File: config.mk
export PLATFORM = asap7
export DESIGN_NAME = imem_loader_flat
export DESIGN_NICKNAME = d
export VERILOG_FILES = /design/src/rtl/loader_pkg.sv /design/src/rtl/imem_loader_if.sv /design/src/rtl/imem_loader_byte_packer.sv /design/src/rtl/imem_loader.sv /design/src/flat_wrapper.sv
export SDC_FILE = /design/constraint.sdc
export NUM_CORES = 1
export LEC_CHECK = 0
export ABC_AREA = 1
export BUFFER_PORTS_ARGS = -buffer_cell BUFx2_ASAP7_75t_R
export CAP_MARGIN = 20
export CORE_UTILIZATION = 35
export CORNER = BC
export CTS_CLUSTER_SIZE = 16
export DETAILED_ROUTE_END_ITERATION = 6
export GPL_ROUTABILITY_DRIVEN = 0
export MAX_ROUTING_LAYER = M5
export PLACE_DENSITY_LB_ADDON = 0.2
export SLEW_MARGIN = 20
export SYNTH_ARGS = -nofsm -noshare
export SYNTH_HDL_FRONTEND = slang
export SYNTH_HIERARCHICAL = 1
export SYNTH_MINIMUM_KEEP_SIZE = 0
export SYNTH_SLANG_ARGS = --single-unit
File: constraint.sdc
# times in ps, capacitances in fF
create_clock -name clk -period 360 [get_ports clk]
set_input_delay 72 -clock clk [delete_from_list [all_inputs] [get_ports clk]]
set_output_delay 72 -clock clk [all_outputs]
set_load 5 [all_outputs]
File: src/rtl/loader_pkg.sv
// loader_pkg: shared types and constants for the instruction-memory loader.
//   loader_state_e  : loader FSM states
//   WORD_W          : memory word width in bits
//   BYTES_PER_WORD  : stream bytes per memory word
package loader_pkg;

  localparam int WORD_W         = 32;
  localparam int BYTES_PER_WORD = 4;

  typedef enum logic [2:0] {
    IDLE  = 3'd0,
    LEN   = 3'd1,
    DATA  = 3'd2,
    CSUM  = 3'd3,
    DONE  = 3'd4,
    ERROR = 3'd5
  } loader_state_e;

endpackage

File: src/rtl/imem_loader_if.sv
// imem_loader_if: byte stream into the loader and word writes out of it.
//   in_valid/in_data/in_ready : byte stream; a byte transfers on a posedge
//                               where in_valid && in_ready. in_valid may
//                               rise or fall at any time; in_ready does not
//                               depend on in_valid.
//   mem_we/mem_addr/mem_wdata : instruction memory write port, no backpressure
//   master : image source / memory side
//   slave  : the loader
interface imem_loader_if #(
  parameter int ADDR_W = 10
);
  import loader_pkg::*;

  logic              in_valid;
  logic [7:0]        in_data;
  logic              in_ready;
  logic              mem_we;
  logic [ADDR_W-1:0] mem_addr;
  logic [WORD_W-1:0] mem_wdata;

  modport master (
    output in_valid, in_data,
    input  in_ready, mem_we, mem_addr, mem_wdata
  );

  modport slave (
    input  in_valid, in_data,
    output in_ready, mem_we, mem_addr, mem_wdata
  );

endinterface

File: src/rtl/imem_loader_byte_packer.sv
// byte_packer: assembles accepted stream bytes into big-endian 32-bit words.
//   clk, rst_n  : clock, synchronous active-low reset
//   clear       : restart packing from byte 0 (loader state entry)
//   byte_valid  : a byte is accepted this cycle
//   byte_data   : the accepted byte
//   word_valid  : one-cycle flag, the 4th byte of a word is accepted now
//   word_data   : {b0,b1,b2,b3}, valid with word_valid
module byte_packer
  import loader_pkg::*;
(
  input  logic              clk,
  input  logic              rst_n,
  input  logic              clear,
  input  logic              byte_valid,
  input  logic [7:0]        byte_data,
  output logic              word_valid,
  output logic [WORD_W-1:0] word_data
);

  logic [1:0]  cnt_q, cnt_d;
  // Only the first three bytes need storing; the fourth is taken live.
  logic [23:0] shift_q, shift_d;

  always_comb begin
    cnt_d   = cnt_q;
    shift_d = shift_q;
    if (clear) begin
      cnt_d   = 2'd0;
      shift_d = 24'd0;
    end else if (byte_valid) begin
      cnt_d   = cnt_q + 2'd1;  // wraps 3 -> 0
      shift_d = {shift_q[15:0], byte_data};
    end
  end

  assign word_valid = byte_valid && !clear && (cnt_q == 2'd3);
  assign word_data  = {shift_q, byte_data};

  always_ff @(posedge clk) begin
    if (!rst_n) begin
      cnt_q   <= 2'd0;
      shift_q <= 24'd0;
    end else begin
      cnt_q   <= cnt_d;
      shift_q <= shift_d;
    end
  end

endmodule

File: src/rtl/imem_loader.sv
// imem_loader: receives a framed program image (length N, N data words,
// XOR checksum) over a byte stream, writes the data words to instruction
// memory from address 0, and holds the processor until the image checks out.
//   clk, rst_n : clock, synchronous active-low reset
//   start      : begin a load (honoured in IDLE, DONE, ERROR only)
//   lif        : byte stream in, memory write port out (slave modport)
//   cpu_hold   : 1 except in DONE
//   done       : image loaded, checksum matched
//   error      : length overflow or checksum mismatch
//   dbg_state  : current FSM state
module imem_loader
  import loader_pkg::*;
#(
  parameter int DEPTH  = 1024,
  parameter int ADDR_W = 10
) (
  input  logic          clk,
  input  logic          rst_n,
  input  logic          start,
  imem_loader_if.slave  lif,
  output logic          cpu_hold,
  output logic          done,
  output logic          error,
  output loader_state_e dbg_state
);

  loader_state_e     state_q, state_d;
  logic [ADDR_W:0]   word_cnt_q, word_cnt_d;  // one extra bit so N = DEPTH fits
  logic [ADDR_W:0]   len_q, len_d;
  logic [WORD_W-1:0] xor_q, xor_d;
  logic              mem_we_q, mem_we_d;
  logic [ADDR_W-1:0] mem_addr_q, mem_addr_d;
  logic [WORD_W-1:0] mem_wdata_q, mem_wdata_d;

  logic              in_ready;
  logic              restart;
  logic              word_valid;
  logic [WORD_W-1:0] word_data;

  assign in_ready = (state_q == LEN) || (state_q == DATA) || (state_q == CSUM);
  assign restart  = start &&
                    ((state_q == IDLE) || (state_q == DONE) || (state_q == ERROR));

  byte_packer u_packer (
    .clk        (clk),
    .rst_n      (rst_n),
    .clear      (restart),
    .byte_valid (lif.in_valid && in_ready),
    .byte_data  (lif.in_data),
    .word_valid (word_valid),
    .word_data  (word_data)
  );

  always_comb begin
    state_d     = state_q;
    word_cnt_d  = word_cnt_q;
    len_d       = len_q;
    xor_d       = xor_q;
    mem_we_d    = 1'b0;
    mem_addr_d  = mem_addr_q;
    mem_wdata_d = mem_wdata_q;
    case (state_q)
      IDLE, DONE, ERROR: begin
        if (restart) begin
          state_d    = LEN;
          word_cnt_d = '0;
          len_d      = '0;
          xor_d      = '0;
          mem_addr_d = '0;
        end
      end
      LEN: begin
        if (word_valid) begin
          if (word_data == '0) begin
            state_d = CSUM;
          end else if (word_data > 32'(DEPTH)) begin
            state_d = ERROR;
          end else begin
            len_d   = word_data[ADDR_W:0];
            state_d = DATA;
          end
        end
      end
      DATA: begin
        if (word_valid) begin
          // mem_addr shows the address of the write in progress, taken from
          // the word count before it advances, so it never exceeds DEPTH-1.
          mem_we_d    = 1'b1;
          mem_addr_d  = word_cnt_q[ADDR_W-1:0];
          mem_wdata_d = word_data;
          xor_d       = xor_q ^ word_data;
          word_cnt_d  = word_cnt_q + (ADDR_W+1)'(1);
          if (word_cnt_d == len_q) state_d = CSUM;
        end
      end
      CSUM: begin
        if (word_valid) state_d = (word_data == xor_q) ? DONE : ERROR;
      end
      default: state_d = IDLE;
    endcase
  end

  always_ff @(posedge clk) begin
    if (!rst_n) begin
      state_q     <= IDLE;
      word_cnt_q  <= '0;
      len_q       <= '0;
      xor_q       <= '0;
      mem_we_q    <= 1'b0;
      mem_addr_q  <= '0;
      mem_wdata_q <= '0;
    end else begin
      state_q     <= state_d;
      word_cnt_q  <= word_cnt_d;
      len_q       <= len_d;
      xor_q       <= xor_d;
      mem_we_q    <= mem_we_d;
      mem_addr_q  <= mem_addr_d;
      mem_wdata_q <= mem_wdata_d;
    end
  end

  assign lif.in_ready  = in_ready;
  assign lif.mem_we    = mem_we_q;
  assign lif.mem_addr  = mem_addr_q;
  assign lif.mem_wdata = mem_wdata_q;
  assign cpu_hold      = (state_q != DONE);
  assign done          = (state_q == DONE);
  assign error         = (state_q == ERROR);
  assign dbg_state     = state_q;

endmodule

File: src/flat_wrapper.sv
// flat-port wrapper written by rule: the top's interface ports become plain ports
module imem_loader_flat import loader_pkg::*;
#(
  parameter int DEPTH  = 1024,
  parameter int ADDR_W = 10
)
  (clk, rst_n, start, cpu_hold, done, error, dbg_state, lif_in_valid, lif_in_data, lif_in_ready, lif_mem_we, lif_mem_addr, lif_mem_wdata);
  imem_loader_if #(.ADDR_W(ADDR_W)) lif_i ();
  input  logic clk;
  input  logic rst_n;
  input  logic start;
  output logic cpu_hold;
  output logic done;
  output logic error;
  output loader_state_e dbg_state;
  input wire logic [$bits(lif_i.in_valid)-1:0] lif_in_valid;
  input wire logic [$bits(lif_i.in_data)-1:0] lif_in_data;
  output wire logic [$bits(lif_i.in_ready)-1:0] lif_in_ready;
  output wire logic [$bits(lif_i.mem_we)-1:0] lif_mem_we;
  output wire logic [$bits(lif_i.mem_addr)-1:0] lif_mem_addr;
  output wire logic [$bits(lif_i.mem_wdata)-1:0] lif_mem_wdata;
  assign lif_i.in_valid = lif_in_valid;
  assign lif_i.in_data = lif_in_data;
  assign lif_in_ready = lif_i.in_ready;
  assign lif_mem_we = lif_i.mem_we;
  assign lif_mem_addr = lif_i.mem_addr;
  assign lif_mem_wdata = lif_i.mem_wdata;
  imem_loader #(.DEPTH(DEPTH), .ADDR_W(ADDR_W)) u_core (.clk(clk), .rst_n(rst_n), .start(start), .lif(lif_i), .cpu_hold(cpu_hold), .done(done), .error(error), .dbg_state(dbg_state));
endmodule
==> results of run 1 <==
-- kinds of logic (layout without fill, tap and decap cells) --
group                  Yosys count  count (layout)
AND/OR/NAND/NOR                224             224
AO/OA/AOI/OAI                  177             177
flip-flops                     126             126
buffers and inverters          205             255
XOR/XNOR                        38              38
-- cell usage in the layout (no fill, tap or decap), types with 16 or more instances in the layout --
cell type    n
AND2x2      67
AO22x1      46
AOI21x1     18
BUFx10      16
BUFx2       63
DFFHQNx1   126
INVx1      150
NAND2x1     47
NOR2x1      27
OA21x2      76
OAI21x1     24
OR4x1       29
XNOR2x2     33
-- report_power, final --
part | total [mW] | internal [mW] | switching (mW)
registers | 0.605 | 0.576 | 0.0290
logic | 0.447 | 0.174 | 0.274
clock network | 0.682 | 0.437 | 0.245
total | 1.73 | 1.19 | 0.547
-- state kept, by name (all words and copies together) (netlist names) --
signal / cells
u_core/u_packer/shift_q: 24
u_core/lif.mem_we: 1
u_core/len_q: 11
u_core/xor_q: 32
u_core/dbg_state: 3
u_core/lif.mem_addr: 10
u_core/u_packer/cnt_q: 2
u_core/lif.mem_wdata: 32
u_core/word_cnt_q: 11
-- area by class of cell --
class,instances,area share
clock inverters,7,0.00828
well taps,122,0.0331
repair buffers,70,0.0504
inverters,153,0.0640
multi-input cells,439,0.452
flip-flops and latches,126,0.342
clock buffers,25,0.0504
-- metal layers --
metal,GRT usage,vias up,share of wire,routed length [um]
M1,-,2518,-,-
M2,0.181,3259,0.50,946
M3,0.120,187,0.43,807
M4,0.0197,39,0.048,90
M5,0.0179,0,0.021,39
M6,-,0,0,0
M7,-,-,0,0
-- path summary, 6_finish.rpt --
kind                                             startpoint                     endpoint  slack, ps  cells after the start
worst max register to register          u_core/dbg_state[2]          u_core/dbg_state[2]         64                     16
worst max-delay path                    u_core/dbg_state[2]          u_core/dbg_state[2]         64                     16
worst min-delay path                         lif_in_data[7]      u_core/lif.mem_wdata[7]         33                      2
worst min register to register  u_core/u_packer/shift_q[23]  u_core/u_packer/shift_q[23]         45                      2
==> impl_metrics.yaml, run 1 <==
outcome:
  status: "completed"
yosys:
  syn_nets: 782
  synthTopCellsByArea: "DFFHQNx1, OA21x2, INVx1"
  synth_seq_cells: 126
  netlist_instances: 770
  synth_comb_area_leader: "simple AND/OR/NAND/NOR gates"
  ys.flop_type: "DFFHQNx1"
  ys_seq_area_frac: 0.380
  synth-adder-area-share: 0
  avgSynthCellArea_um2: 0.126
  netlist_area_um2: 96.7
  yosys.area_share.simple: 0.231
  ys_types: 34
  synthXorXnorAreaFrac: 0.0634
  ys_warn_count: 34
  yosysMostFrequentCell: "INVx1"
  synth_compound_area_frac: 0.208
  async_reset_ff_frac: 0
  synth_top_area_cell: "DFFHQNx1"
  netlist_top_cells_count: "INVx1, DFFHQNx1, OA21x2"
  netlist.area_leader.share: 0.380
sta:
  final_hold_viol_count: 0
  timing.final.ws_setup_ps: 63.8
  tightest_slew_ps: 127
  skew_ps: 3.73
  rsz0062_at_grt: "false"
  slew_violations: 0
  hold_ws_ps: 32.6
  final-setup-viol-count: 0
  fin_crit_ps: 296
  clock.fmax_mhz: 3380
  relSlewSlack: 0.605
  fin_crit_sh: 0.823
  finalSetupTns_ps: 0
cells_and_area:
  syn2layout_area_growth_pct: 11.1
  design_area_um2: 107
  seqCellArea_um2: 36.7
  multi_input_area_um2: 48.5
  num_antenna_cells: 0
  drive_gt1_frac: 0.378
  stdcell_count: 942
  fin_util: 0.393
  n_fill_cell: 1362
  nets: 819
clocking:
  cts.sinks: 126
  cts_resized: 0
  insertion_delay_ps: 62
  htree_levels: 4
  clock_path_buffers: 2
  root_buffer: "BUFx4"
  cts_buffers: 17
  cts_hold_buf: 0
  clk_pin_slew_ps: 12
  cts_setup_buffers: 0
  cts_tree: "built"
critical_path:
  worstPathCellList: "INVx2, AO21x1, INVx1, AND2x2, NAND2x1, NOR3x1, AOI211x1, NOR3x1, NAND2x1, NOR2x1, NAND2x1, NOR2x1, NAND2x1, OAI21x1, AND2x4, NOR2x2"
  cp_max_fo: 8
  crit_path_start_kind: "flip-flop"
  end_kind: "flip-flop"
  required_ps: 415
  critical_path.top_delay_family: "simple AND/OR/NAND/NOR gates"
  slowest_stage: "DFFHQNx1"
  crit_type: "reg2reg"
  slowest_delay_ps: 47
  cp_num_buf_inv: 2
  cp.arrival_ps: 351
  cpMostUsedCell: "NAND2x1"
route:
  drc: 0
  first_iter_violations: 75
  routed_via_density: 6.37
  ant_nets: 0
  vias: 6003
  routed_wirelength_mm: 1.88
  routedWlPerCell_um: 2.00
  dr.pass1.iters: 3
job:
  cap_violations: 0
floorplanning:
  io_pins: 62
  die_width_um: 18.6
  die_area_um2: 347
  initial_utilization: 0.354
  die_y_um: 18.6
  core-area_um2: 273
  rows: 61
global_routing:
  grt_pass1_vias: 5619
  grt_pass1_wl_mm: 2.98
  grt.overflow.total: 0
  grt_max_degree: 70
  grt_usage: 0.0893
place:
  dp_hpwl_mm: 1.33
  port_buffers: 61
  placed_area_um2: 101
  placedCellCount: 910
  pre_cts_ws_ps: 59.0
power:
  p_leak_nw: 73.6
  totalPowerFinal_mw: 1.73
  ir_drop_uv: 3980
  powerDensity_nw_per_um2: 16200
hold_path:
  hold_class: "in2reg"
Power figures use the tool's default switching activity.
==> inputs of run 2 (changes only) <==
clock period = 250 ps   (was 360 ps; I/O delays follow)
==> run 2 against run 1 <==
  * Via count up 2.4%
  * Highest routed layer unchanged
  * Critical path depth unchanged
  * Die area unchanged
==> impl_metrics.yaml, run 2 (synthesis gave the netlist of run 1 again) <==
floorplanning:
  die_area_um2: 347
  io_pins: 62
  die_width_um: 18.6
  die_y_um: 18.6
  initial_utilization: 0.354
  rows: 61
  core-area_um2: 273
critical_path:
  end_kind: "flip-flop"
  slowest_stage: "DFFHQNx1"
  required_ps: 306
  crit_path_start_kind: "flip-flop"
  cpMostUsedCell: "NAND2x1"
  critical_path.top_delay_family: "simple AND/OR/NAND/NOR gates"
  cp_num_buf_inv: 2
  slowest_delay_ps: 43
  crit_type: "reg2reg"
  cp.arrival_ps: 301
  worstPathCellList: "INVx3, AO21x1, INVx2, AND2x4, NAND2x2, NOR3x2, AOI211x1, NOR3x1, NAND2x1, NOR2x1, NAND2x1, NOR2x1, NAND2x1, OAI21x1, AND2x4, NOR2x2"
  cp_max_fo: 4
power:
  power_switching_mw: 0.819
  p_leak_nw: 76.0
  p_seq_frac: 0.341
  ir_drop_uv: 5220
  switching_share: 0.324
  powerDensity_nw_per_um2: 23100
  clkPwrFrac: 0.382
  internal-power_mw: 1.71
  p_comb_frac: 0.277
place:
  dp_hpwl_mm: 1.35
  port_buffers: 61
  pre_cts_ws_ps: -0.450
cells_and_area:
  seqCellArea_um2: 36.7
  syn2layout_area_growth_pct: 13.2
  num_antenna_cells: 0
  nets: 841
  fin_util: 0.401
  final_common_cell: "INVx1"
  final_cell_mix: "INVx1, DFFHQNx1, OA21x2, AND2x2, BUFx2"
  n_fill_cell: 1382
  multi_input_area_um2: 48.7
  drive_gt1_frac: 0.398
sta:
  clock.fmax_mhz: 4100
  final_hold_viol_count: 0
  final-setup-viol-count: 0
  relSlewSlack: 0.639
  slew_violations: 0
  fin_crit_ps: 244
  fin_crit_sh: 0.976
  timing.final.ws_setup_ps: 5.90
  skew_ps: 4.03
  rsz0062_at_grt: "true"
  tightest_slew_ps: 116
route:
  drc: 0
  ant_nets: 0
  routedWlPerCell_um: 1.99
  wl_m4_um: 93
  wl_m3_um: 835
  routed_wirelength_mm: 1.92
  dr.pass1.iters: 4
  first_iter_violations: 101
  vias: 6147
  routed_via_density: 6.38
  m2_length_um: 953
global_routing:
  grt_pass1_vias: 5611
  grt_pass1_wl_mm: 2.96
  grt.overflow.total: 0
  grt_max_degree: 54
  grt_usage: 0.0889
clocking:
  cts_buffers: 17
  clock_path_buffers: 2
  root_buffer: "BUFx4"
  cts_resized: 0
  clk_pin_slew_ps: 13
  cts_tree: "built"
  cts_hold_buf: 0
  insertion_delay_ps: 63
  htree_levels: 4
  cts.sinks: 126
outcome:
  status: "completed"
hold_path:
  hold_class: "in2reg"
job:
  cap_violations: 0
-- run 2: cell count changes in the layout (fill, tap and decap cells not counted), sizes merged --
cell     before  now
BUF          95  114
INV         159  163
CKINVDC       1    0
-- run 2: worst paths after layout --
check | slack (ps) | start | cells after the start | to
setup / recovery | 6 | u_core/dbg_state[2] | 16 | u_core/dbg_state[2]
hold / removal | 10 | lif_in_data[7] | 2 | u_core/lif.mem_wdata[7]
setup reg to reg | 6 | u_core/dbg_state[2] | 16 | u_core/dbg_state[2]
hold reg to reg | 45 | u_core/u_packer/shift_q[23] | 2 | u_core/u_packer/shift_q[23]
-- run 2: area by class of cell --
class | instances | area share
Sequential cell | 126 | 0.336
Clock inverter | 10 | 0.00960
Timing Repair Buffer | 92 | 0.0681
Tap cell | 122 | 0.0325
Inverter | 153 | 0.0630
Clock buffer | 22 | 0.0452
Multi-Input combinational cell | 439 | 0.446
-- run 2: what timing repair did --
| item | 4_1_cts | 5_1_grt |
|---|---|---|
| setup endpoints to repair | 0 | 14 |
| endpoints found under the hold margin | 0 | 0 |
| setup buffers | 0 | 0 |
-- run 2: power by group through the flow --
| stage | logic, mW | clock network [mW] | registers (mW) |
|---|---|---|---|
| after CTS | 0.707 | 0.978 | 0.863 |
| after global routing | 0.737 | 1.00 | 0.864 |
| after floorplan | 0.617 | 0 | 0.883 |
| after detailed placement | 0.704 | 0 | 0.887 |
| final | 0.702 | 0.967 | 0.863 |
| after global placement | 0.706 | 0 | 0.887 |
-- run 2: metrics by stage --
step,cells,power [mW],setup TNS [ps],hold WS [ps],instance area (um2)
after global routing,964,2.60,-5.34,7.55,109
after global placement,932,1.59,0,44.7,103
after floorplan,770,1.50,-1363,43.5,97.0
after CTS,964,2.55,0,8.47,109
after detailed placement,932,1.59,-0.450,44.8,103
final,964,2.53,0,10.2,109
-- run 2: per-layer routing --
layer | up-vias | part of all wire | track usage
M1 | 2562 | - | -
M2 | 3350 | 0.50 | 0.183
M3 | 198 | 0.44 | 0.118
M4 | 37 | 0.048 | 0.0173
M5 | 0 | 0.019 | 0.0176
M6 | 0 | 0 | -
M7 | - | 0 | -
